**src/rtl/uart_rx_fifo.sv**
```systemverilog
// uart_rx_fifo
// Receive-side byte FIFO that sits behind a uart_rx core. Each data_ready
// strobe offers one byte, which is written into a circular buffer unless it
// carries a framing error and DROP_FRAMING_ERR is set. The head entry is
// presented first-word-fall-through; the consumer pops it with rd_ready.
//
// Ports
//   clk            in   system clock, rising edge
//   reset          in   asynchronous active-low reset
//   data_received  in   [7:0] byte from uart_rx, valid with data_ready
//   data_ready     in   one-cycle strobe per received byte
//   framing_error  in   stop-bit error, sampled only with data_ready
//   rd_data        out  [7:0] head byte
//   rd_err         out  framing-error flag of the head byte
//   rd_valid       out  FIFO non-empty
//   rd_ready       in   consumer accepts head byte
//   count          out  [$clog2(DEPTH):0] stored bytes
//   full           out  count == DEPTH
//   overflow       out  sticky: a byte was lost to a full FIFO
//   overflow_clr   in   clears overflow (a same-cycle new overflow wins)
//   frame_err_cnt  out  [7:0] saturating count of framing-error strobes

module uart_rx_fifo #(
    parameter int DEPTH            = 16,
    parameter int DROP_FRAMING_ERR = 1
) (
    input  logic                     clk,
    input  logic                     reset,
    input  logic [7:0]               data_received,
    input  logic                     data_ready,
    input  logic                     framing_error,
    output logic [7:0]               rd_data,
    output logic                     rd_err,
    output logic                     rd_valid,
    input  logic                     rd_ready,
    output logic [$clog2(DEPTH):0]   count,
    output logic                     full,
    output logic                     overflow,
    input  logic                     overflow_clr,
    output logic [7:0]               frame_err_cnt
);

    localparam int AW = $clog2(DEPTH);
    localparam logic [AW:0] CNT_FULL = (AW + 1)'(DEPTH);
    localparam logic [AW:0] CNT_ONE  = (AW + 1)'(1);
    localparam logic [AW-1:0] PTR_ONE = AW'(1);
    localparam logic KEEP_ERR = (DROP_FRAMING_ERR == 0);

    logic [8:0]    mem [DEPTH];
    logic [AW-1:0] wr_ptr;
    logic [AW-1:0] rd_ptr;
    logic [8:0]    head;

    logic wr_req;
    logic pop;
    logic wr_en;
    logic ovf_set;

    assign wr_req  = data_ready & (~framing_error | KEEP_ERR);
    assign rd_valid = (count != '0);
    assign full     = (count == CNT_FULL);
    assign pop      = rd_valid & rd_ready;
    // A full FIFO still accepts a byte when the head leaves in the same cycle.
    assign wr_en    = wr_req & (~full | pop);
    assign ovf_set  = wr_req & full & ~pop;

    assign head    = mem[rd_ptr];
    assign rd_data = head[7:0];
    // Gated by rd_valid so stale memory never shows an error after reset.
    assign rd_err  = rd_valid & head[8] & KEEP_ERR;

    // Storage has no reset; contents are only meaningful between pointers.
    always_ff @(posedge clk) begin
        if (wr_en) begin
            mem[wr_ptr] <= {framing_error & KEEP_ERR, data_received};
        end
    end

    always_ff @(posedge clk or negedge reset) begin
        if (!reset) begin
            wr_ptr        <= '0;
            rd_ptr        <= '0;
            count         <= '0;
            overflow      <= 1'b0;
            frame_err_cnt <= 8'd0;
        end else begin
            if (wr_en) begin
                wr_ptr <= wr_ptr + PTR_ONE;
            end
            if (pop) begin
                rd_ptr <= rd_ptr + PTR_ONE;
            end

            if (wr_en && !pop) begin
                count <= count + CNT_ONE;
            end else if (!wr_en && pop) begin
                count <= count - CNT_ONE;
            end

            if (ovf_set) begin
                overflow <= 1'b1;
            end else if (overflow_clr) begin
                overflow <= 1'b0;
            end

            if (data_ready && framing_error && frame_err_cnt != 8'hFF) begin
                frame_err_cnt <= frame_err_cnt + 8'd1;
            end
        end
    end

endmodule

```
**config.mk**
```make
export PLATFORM = ihp-sg13g2
export DESIGN_NAME = uart_rx_fifo
export DESIGN_NICKNAME = d
export VERILOG_FILES = /design/src/rtl/uart_rx_fifo.sv
export SDC_FILE = /design/constraint.sdc
export NUM_CORES = 1
export LEC_CHECK = 0
export ABC_AREA = 0
export BUFFER_PORTS_ARGS = -buffer_cell sg13g2_buf_2
export CORE_MARGIN = 24
export CORE_UTILIZATION = 65
export DETAILED_ROUTE_END_ITERATION = 10
export PLACE_DENSITY = 0.95
export SLEW_MARGIN = 20
export SYNTH_ARGS = -nofsm -noshare
export SYNTH_HDL_FRONTEND = slang
export SYNTH_SLANG_ARGS = --single-unit
```
**constraint.sdc**
```tcl
create_clock -name clk -period 2.1 [get_ports clk]
set_clock_uncertainty 0.05 [all_clocks]
set_input_delay 0 -clock clk [delete_from_list [all_inputs] [get_ports clk]]
set_output_delay 0 -clock clk [all_outputs]
set_load 0.02 [all_outputs]
```
==> results of run 1 <==
power by group through the flow:
stage / registers [W] / clock network, W / logic, W
floorplan: 0.00589 / 0 / 0.00244
global placement: 0.00601 / 0 / 0.00283
detailed placement: 0.00609 / 0 / 0.00292
CTS: 0.00608 / 0.00328 / 0.00301
global route: 0.00618 / 0.00343 / 0.00323
finish: 0.00608 / 0.00327 / 0.00301
cells in the mapped netlist (2+ instances only):
cell        n
dfrbpq_1  150
mux2_1    136
mux4_1     33
buf_1      28
nand2_1    25
o21ai_1    15
a21oi_1    14
buf_8      13
nor2b_1    11
xnor2_1    11
inv_1       9
nor2_1      7
buf_2       6
buf_4       5
and3_1      4
nand3_1     4
xor2_1      4
a22oi_1     3
and2_1      3
nand2b_1    3
nand4_1     3
nor3_2      3
a21o_1      2
a21oi_2     2
and3_2      2
and4_1      2
buf_16      2
mux2_2      2
nor2b_2     2
nor3_1      2
flip-flops by register name, summed over array words and instances, names as in the netlist:
register and count:
overflow 1, wr_ptr 4, mem 128, rd_ptr 4, frame_err_cnt 8, count 5
path summary, 6_finish.rpt:
| kind | start | to | slack (ns) |
|---|---|---|---|
| min reg2reg | frame_err_cnt[2] | frame_err_cnt[2] | 0.25 |
| min | data_received[4] | mem[4][4] | 0.17 |
| max reg2reg | count[3] | mem[12][1] | 0.19 |
| max | count[3] | mem[12][1] | 0.19 |
| max in group asynchronous | reset | rd_ptr[3] | 1.49 |
| min in group asynchronous | reset | count[4] | 0.20 |
cell type report:
class	instances	area, um2
multi-input cells	297	5040
repair buffers	90	871
inverters	9	49.0
fillers	651	4060
clock buffers	49	1500
flip-flops and latches	150	7350
clock inverters	10	54.4
tie cells	129	936
routing by layer:
metal	vias to the layer above	GRT usage [%]	wire length (um)
Metal3	137	12.5	9150
Metal4	0	0.320	947
Metal5	-	0	0
Metal2	2180	24.6	13400
Metal1	2279	-	-
cells by family (layout without fill, tap and decap cells):
kind of cell,after synthesis,count (layout),synth area share (%)
compound gates,37,37,2.77
xor+xnor,15,15,1.65
simple gates,74,74,5.28
mux,171,171,28.6
flops,150,150,55.7
other cells,2,129,0.110
buf+inv,63,158,5.89
critical path, cell delays in order, from the launching register on:
cell      delay [ns]
dfrbpq_1        0.27
nor4_2          0.16
a21o_2          0.18
nor3_1          0.30
nand3_1         0.57
mux2_1          0.25
layout by cell type (no fill, tap or decap), drive strengths merged, types with 4 or more instances in the layout:
cell type,netlist,layout
nand2,25,25
nand3,4,4
and3,6,6
nor3,5,5
buf,54,123
dlygate4sd3,0,16
dfrbpq,150,150
xor2,4,4
mux2,138,138
o21ai,15,15
a21oi,16,16
mux4,33,33
xnor2,11,11
nor2,7,7
tiehi,1,128
nor2b,13,13
inv,9,19
per-stage QoR:
step           cells  power, W  utilization [%]
4_1_cts          734    0.0124             79.5
2_1_floorplan    639   0.00833                -
3_3_place_gp     659   0.00884             70.4
6_report         734    0.0124             79.5
5_1_grt          734    0.0128             79.5
3_5_place_dp     659   0.00901             70.4
==> key figures, run 1 <==
Pwr
  • Switch Pwr: 0.00280 W
  • Leakage power total: 394 nW
  • Switch share: 22.6%
  • Peak supply drop: 0.0100 V
  • Clock network power share: 26.4%
  • Pint: 0.00956 W
  • Flop pwr share: 49.2%
  • Comb pwr share: 24.4%
  • Power Dens Cells: 782 nW/um2

Clock tree
  • Clk Tree Root Cell: buf_8
  • CTS buffer count: 49
  • CTS tree: done
  • Post-cts resize count: 0
  • Later-pin clock latency in the skew report: 0.37 ns
  • Clock Sinks: 150
  • H-tree depth: 5
  • Number of hold buffers added after CTS: 16
  • Clock transition at path regs: 0.03 ns
  • Max clock buf depth: 3
  • Setup bufs post-CTS: 0

Drt
  • Routed WL: 23,500 um
  • DRC: 0
  • Post-DRT Antenna Nets: 0
  • Iteration-0 DRC Markers: 344
  • Wire length per cell: 32.0 um
  • Vias per cell: 6.26
  • First-pass DRT Iterations: 4
  • Via count: 4,596

Min path
  • Worst Hold Class: in -> reg
  • WHS Path Cells: 3

Timing
  • Measured slew at the worst slew-check pin: 0.561 ns
  • Period minus WS final: 1.91 ns
  • Final Hold Viols: 0
  • RSZ-0062 raised after global routing: no
  • Max_slew headroom: 77.6%
  • Final period util: 91.0%
  • Hold Slack: 0.170 ns
  • Max-fanout violation count: 1
  • Worst setup margin: 0.189 ns
  • Final setup violation count: 0
  • Fmax: 523 MHz
  • Slew Limit Fails: 0
  • Setup TNS Final: 0 ns

Synthesis
  • Yosys cell types: 36
  • Cells after Synth: 512
  • Cell area after synthesis: 13,200 um2
  • Yosys top cell area share: 55.7%
  • FF+latch count, synth: 150
  • Synth Warn #: 1
  • Ys flop type: dfrbpq_1
  • Synth top area cells: dfrbpq_1, mux2_1, mux4_1
  • Sequential area share after synthesis: 55.7%
  • Area leader, netlist: dfrbpq_1
  • Avg Cell Area, Syn: 25.7 um2

Placed design
  • Port Buffers: 37
  • Place WS: 0.328 ns
  • Area of placed instances: 14,000 um2
  • GPL Wtd Cong: 0.511
  • HPWL Detailed: 15,900 um

Critical path
  • Crit path capture type: flop
  • Critical Path AT: 2.10 ns
  • Critical Setup Path Class: reg -> reg
  • Reg2Reg Depth: 5
  • Crit Path Max Fanout: 8
  • Worst Path Required: 2.29 ns
  • CP startpoint kind: flop

Floorplanning
  • Core ar.: 19,900 um2
  • Die Width: 190 um
  • I/O pins: 39
  • Die area: 36,300 um2
  • Starting Density: 66.3%
  • Die height: 190 um
  • # rows: 37
  • Tap Cells: 0

Flow run
  • Max cap viols: 0

Layout
  • Fin nets: 740
  • Share of cells above drive strength 1: 13.9%
  • Post-route cell area: 15,800 um2
  • Diodes inserted: 0
  • Synthesis-to-layout area growth: 19.9%

GRT
  • Vias in the first global route: 4,970
  • Total grt overflow: 0
  • Largest net degree at the start of global routing: 17
  • Total track usage: 8.97%
  • Initial antenna violation count: 0
  • First-pass GRT wire length: 36,900 um

Status
  • Failing checks: fanout limit
  • Outcome: complete, but fails checks
No activity file was read; power rests on OpenSTA's default activity.
==> run 2: changes to the inputs <==
--- a/config.mk
+++ b/config.mk
@@ -8,9 +8,9 @@
 export ABC_AREA = 0
 export BUFFER_PORTS_ARGS = -buffer_cell sg13g2_buf_2
 export CORE_MARGIN = 24
-export CORE_UTILIZATION = 65
+export CORE_UTILIZATION = 42
 export DETAILED_ROUTE_END_ITERATION = 10
-export PLACE_DENSITY = 0.95
+export PLACE_DENSITY = 0.7
 export SLEW_MARGIN = 20
 export SYNTH_ARGS = -nofsm -noshare
 export SYNTH_HDL_FRONTEND = slang
==> constraint.sdc (replaced) <==
create_clock -name clk -period 2.1 [get_ports clk]
set_clock_uncertainty 0.05 [all_clocks]
set_input_delay 0 -clock clk [delete_from_list [all_inputs] [get_ports clk]]
set_output_delay 0 -clock clk [all_outputs]
set_load 0.005 [all_outputs]
==> run 2 against run 1 <==
  * The run still ends with fanout limit unresolved
  * Largest cell class unchanged
  * Critical endpoint is now rd_data[0]
  * Wire length down 5.7%
  * Sequential power about the same
  * Power down 2.0%
  * Clock power about the same
==> key figures, run 2 (synthesis gave the netlist of run 1 again) <==
Floorplanning
  • Die height: 225 um
  • Tap Cells: 0
  • # rows: 46
  • Starting Density: 42.8%
  • I/O pins: 39
  • Core ar.: 30,800 um2
  • Die area: 50,700 um2
  • Die Width: 225 um

Pwr
  • Leakage power total: 1050 nW
  • Pwr Total: 0.0121 W
  • Peak supply drop: 0.00624 V
  • Power Dens Cells: 764 nW/um2

Placed design
  • GPL Wtd Cong: 0.473
  • Place WS: 0.505 ns
  • HPWL Detailed: 15,900 um
  • Dpl cells: 667
  • Port Buffers: 37

Drt
  • Iteration-0 DRC Markers: 149
  • Vias per cell: 5.83
  • Post-DRT Antenna Nets: 0
  • Wire length per cell: 29.8 um
  • Via count: 4,323
  • Routed WL: 22,100 um
  • First-pass DRT Iterations: 4
  • DRC: 0

Layout
  • Synthesis-to-layout area growth: 20.3%
  • Share of cells above drive strength 1: 13.6%
  • Most flop-heavy register: mem
  • Commonest non-fill, non-tap cell in the layout: dfrbpq_1
  • Diodes inserted: 0
  • Fin nets: 748
  • Non-Filler Instances: 742
  • Most frequent cells in the layout: dfrbpq_1, mux2_1, tiehi
  • Regs by FF count: mem: 128 flops, frame_err_cnt: 8 flops, count: 5 flops
  • Largest register FFs: 128

Timing
  • RSZ-0062 raised after global routing: no
  • Period minus WS final: 1.80 ns
  • Max-fanout violation count: 1
  • Final setup violation count: 0
  • Worst setup margin: 0.301 ns
  • Fmax: 556 MHz
  • Max_slew headroom: 81.1%
  • Final period util: 85.6%
  • Hold Slack: 0.165 ns
  • Slew Limit Fails: 0
  • Final Hold Viols: 0
  • Measured slew at the worst slew-check pin: 0.474 ns
  • Setup TNS Final: 0 ns

Critical path
  • Worst Path Required: 2.05 ns
  • CP startpoint kind: flop
  • Critical Setup Path Class: reg -> out
  • Crit Path Max Fanout: 8
  • Critical Path AT: 1.75 ns
  • Reg2Reg Depth: 5
  • Crit path capture type: primary output

GRT
  • Total grt overflow: 0
  • Vias in the first global route: 4,818
  • Largest net degree at the start of global routing: 17
  • First-pass GRT wire length: 34,500 um
  • Total track usage: 5.98%
  • Initial antenna violation count: 0

Clock tree
  • Number of hold buffers added after CTS: 16
  • Later-pin clock latency in the skew report: 0.37 ns
  • H-tree depth: 5
  • Clock Sinks: 150
  • CTS buffer count: 49
  • Post-cts resize count: 0
  • Setup bufs post-CTS: 0
  • CTS tree: done
  • Max clock buf depth: 3
  • Clock transition at path regs: 0.03 ns
  • Clk Tree Root Cell: buf_8

Status
  • Outcome: complete, but fails checks
  • Failing checks: fanout limit

Min path
  • Worst Hold Class: in -> reg
  • WHS Path Cells: 3

Flow run
  • Max cap viols: 0
## run 2: cell types whose count changed in the layout (fill, tap and decap cells not counted)
cell and delta:
buf_2 -1, buf_1 +9
## run 2: routing by layer
layer	up-vias	GRT usage, %	wire length [um]
Metal5	-	0	0
Metal4	0	0	278
Metal3	36	9.60	9820
Metal2	1989	14.9	12000
Metal1	2298	-	-
## run 2: worst max-delay path, cell delays in order, from the launching register on
cell and delay (ns):
dfrbpq_1 0.36, buf_1 0.32, mux4_1 0.30, mux2_1 0.16, nand2_1 0.07, o21ai_1 0.07, buf_2 0.10
## run 2: per-stage QoR
step	util, %	cell area, um2
floorplan	-	14100
global placement	45.6	14000
detailed placement	45.6	14000
CTS	51.5	15900
global route	51.5	15900
finish	51.5	15900
## run 2: path summary, 6_finish.rpt
path	start	end	slack (ns)
max	rd_ptr[0]	rd_data[0]	0.30
min	data_received[0]	mem[11][0]	0.17
max reg2reg	count[3]	mem[3][6]	0.48
min reg2reg	frame_err_cnt[3]	frame_err_cnt[3]	0.25
max in group asynchronous	reset	rd_ptr[2]	1.51
min in group asynchronous	reset	count[4]	0.20
## run 2: power breakdown
group / switching (W) / internal, W
logic: 0.00103 / 0.00177
clock network: 0.000991 / 0.00227
registers: 0.000532 / 0.00553
total: 0.00255 / 0.00956
## run 2: final cells by class
class	instances	area, um2
Tie cell	129	936
Multi-Input combinational cell	297	5040
Timing Repair Buffer	98	927
Clock buffer	49	1500
Fill cell	1616	14900
Inverter	9	49.0
Clock inverter	10	54.4
Sequential cell	150	7350
==> run 3: changes to the inputs <==
--- a/config.mk
+++ b/config.mk
@@ -8,9 +8,10 @@
 export ABC_AREA = 0
 export BUFFER_PORTS_ARGS = -buffer_cell sg13g2_buf_2
 export CORE_MARGIN = 24
-export CORE_UTILIZATION = 42
+export CORE_UTILIZATION = 30
 export DETAILED_ROUTE_END_ITERATION = 10
-export PLACE_DENSITY = 0.7
+export MAX_ROUTING_LAYER = Metal4
+export PLACE_DENSITY = 0.56
 export SLEW_MARGIN = 20
 export SYNTH_ARGS = -nofsm -noshare
 export SYNTH_HDL_FRONTEND = slang
==> run 3 against run 2 <==
  * The run still ends with fanout limit unresolved
  * Critical path depth is the same
  * Sequential share of layout area shrank 0.095 points
  * Design area grew 0.21%
  * Power grew 0.32%
  * Register-to-register slack lost 0.15 ns
  * Combinational power is essentially flat
  * Worst setup slack lost 0.028 ns
  * Core utilization shrank 14 points
  * First-iteration DRC count grew 35%
  * Die area grew 31%
  * Largest cell class unchanged
  * Largest power group unchanged
==> key figures, run 3 (synthesis gave the netlist of run 1 again) <==
Status
  • Outcome: complete, but fails checks
  • Failing checks: fanout limit

Timing
  • Fmax: 548 MHz
  • Hold Slack: 0.143 ns
  • Final period util: 87.0%
  • Final Hold Viols: 0
  • Max-fanout violation count: 1
  • Period minus WS final: 1.83 ns
  • Measured slew at the worst slew-check pin: 0.459 ns
  • Final setup violation count: 0
  • Setup TNS Final: 0 ns
  • RSZ-0062 raised after global routing: no
  • Slew Limit Fails: 0
  • Max_slew headroom: 81.7%

Drt
  • Iteration-0 DRC Markers: 201
  • Vias per cell: 5.83
  • First-pass DRT Iterations: 4
  • WL Metal3: 9920 um
  • DRC: 0
  • Via count: 4,344
  • Post-DRT Antenna Nets: 0
  • Routed WL: 23,000 um
  • WL Metal2: 13,000 um
  • Wire length per cell: 30.9 um
  • WL Metal4: 110 um

Floorplanning
  • Core ar.: 42,700 um2
  • I/O pins: 39
  • # rows: 54
  • Tap Cells: 0
  • Die height: 258 um
  • Starting Density: 30.9%
  • Die Width: 258 um
  • Die area: 66,400 um2

Layout
  • Fin nets: 751
  • Largest register FFs: 128
  • Regs by FF count: mem: 128 flops, frame_err_cnt: 8 flops, count: 5 flops
  • Synthesis-to-layout area growth: 20.6%
  • Share of cells above drive strength 1: 14.0%
  • Commonest non-fill, non-tap cell in the layout: dfrbpq_1
  • Most frequent cells in the layout: dfrbpq_1, mux2_1, tiehi
  • Most flop-heavy register: mem
  • Diodes inserted: 0
  • Post-route cell area: 15,900 um2

Clock tree
  • Clock transition at path regs: 0.02 ns
  • Later-pin clock latency in the skew report: 0.37 ns
  • H-tree depth: 5
  • CTS tree: done
  • Clk Tree Root Cell: buf_8
  • Clock Sinks: 150
  • CTS buffer count: 49
  • Max clock buf depth: 3

GRT
  • Initial antenna violation count: 0
  • Largest net degree at the start of global routing: 17
  • Total track usage: 6.61%
  • Total grt overflow: 0
  • Vias in the first global route: 4,895
  • First-pass GRT wire length: 35,600 um

Critical path
  • Worst Path Required: 2.05 ns
  • Critical Setup Path Class: reg -> out
  • CP startpoint kind: flop
  • Crit path capture type: primary output
  • Crit Path Max Fanout: 8
  • Critical Path AT: 1.78 ns

Pwr
  • Leakage power total: 1790 nW
  • Peak supply drop: 0.00436 V
  • Power Dens Cells: 764 nW/um2
  • Pwr Total: 0.0122 W

Placed design
  • GPL Wtd Cong: 0.537
  • Port Buffers: 37
  • Area of placed instances: 14,100 um2
  • HPWL Detailed: 16,900 um

Min path
  • Worst Hold Class: in -> reg

Flow run
  • Max cap viols: 0
## run 3: cell types whose count changed in the layout (fill, tap and decap cells not counted)
| cell | delta |
|---|---|
| buf_2 | +2 |
| buf_4 | +1 |
## run 3: through the flow
step                util [%]  cells  worst slack (ns)
finish                  37.2    745             0.274
floorplan                  -    639             0.743
CTS                     37.2    745             0.180
global placement        33.0    670             0.386
global route            37.2    745            0.0861
detailed placement      33.0    670             0.352
## run 3: power breakdown
| group | switching (W) | internal [W] | total [W] |
|---|---|---|---|
| clock | 0.000999 | 0.00227 | 0.00327 |
| sequential | 0.000543 | 0.00553 | 0.00607 |
| combinational | 0.00104 | 0.00177 | 0.00281 |
| total | 0.00258 | 0.00957 | 0.0122 |
## run 3: path summary, 6_finish.rpt
path / startpoint / endpoint / slack, ns / depth (start not counted)
min reg2reg: frame_err_cnt[3] / frame_err_cnt[3] / 0.26 / 1
max in group asynchronous: reset / frame_err_cnt[3] / 1.50 / 3
min in group asynchronous: reset / count[3] / 0.20 / 2
min: data_received[6] / mem[0][6] / 0.14 / 3
max: rd_ptr[0] / rd_data[0] / 0.27 / 6
max reg2reg: count[3] / mem[11][4] / 0.33 / 6
## run 3: repair_timing
item	in CTS	in global routing
setup buffers	0	0
hold buffers	16	0
resized for setup	0	0
hold endpoints to repair	117	0
## run 3: area by class of cell
class	instances	area, um2
fillers	2590	26800
flip-flops and latches	150	7350
multi-input cells	297	5040
clock buffers	49	1500
repair buffers	101	960
tie cells	129	936
clock inverters	10	54.4
inverters	9	49.0
## run 3: worst max-delay path, stage by stage (launching register included)
cell      delay (ns)
dfrbpq_1        0.38
buf_1           0.32
mux4_1          0.30
nor2b_1         0.08
a21oi_1         0.14
o21ai_1         0.10
buf_2           0.10
## run 3: metal layers
metal | vias up | track usage, % | share of wire (%)
Metal5 | - | - | 0
Metal4 | 0 | 0 | 0.48
Metal3 | 27 | 7.48 | 43
Metal2 | 2005 | 12.1 | 56
Metal1 | 2312 | - | -
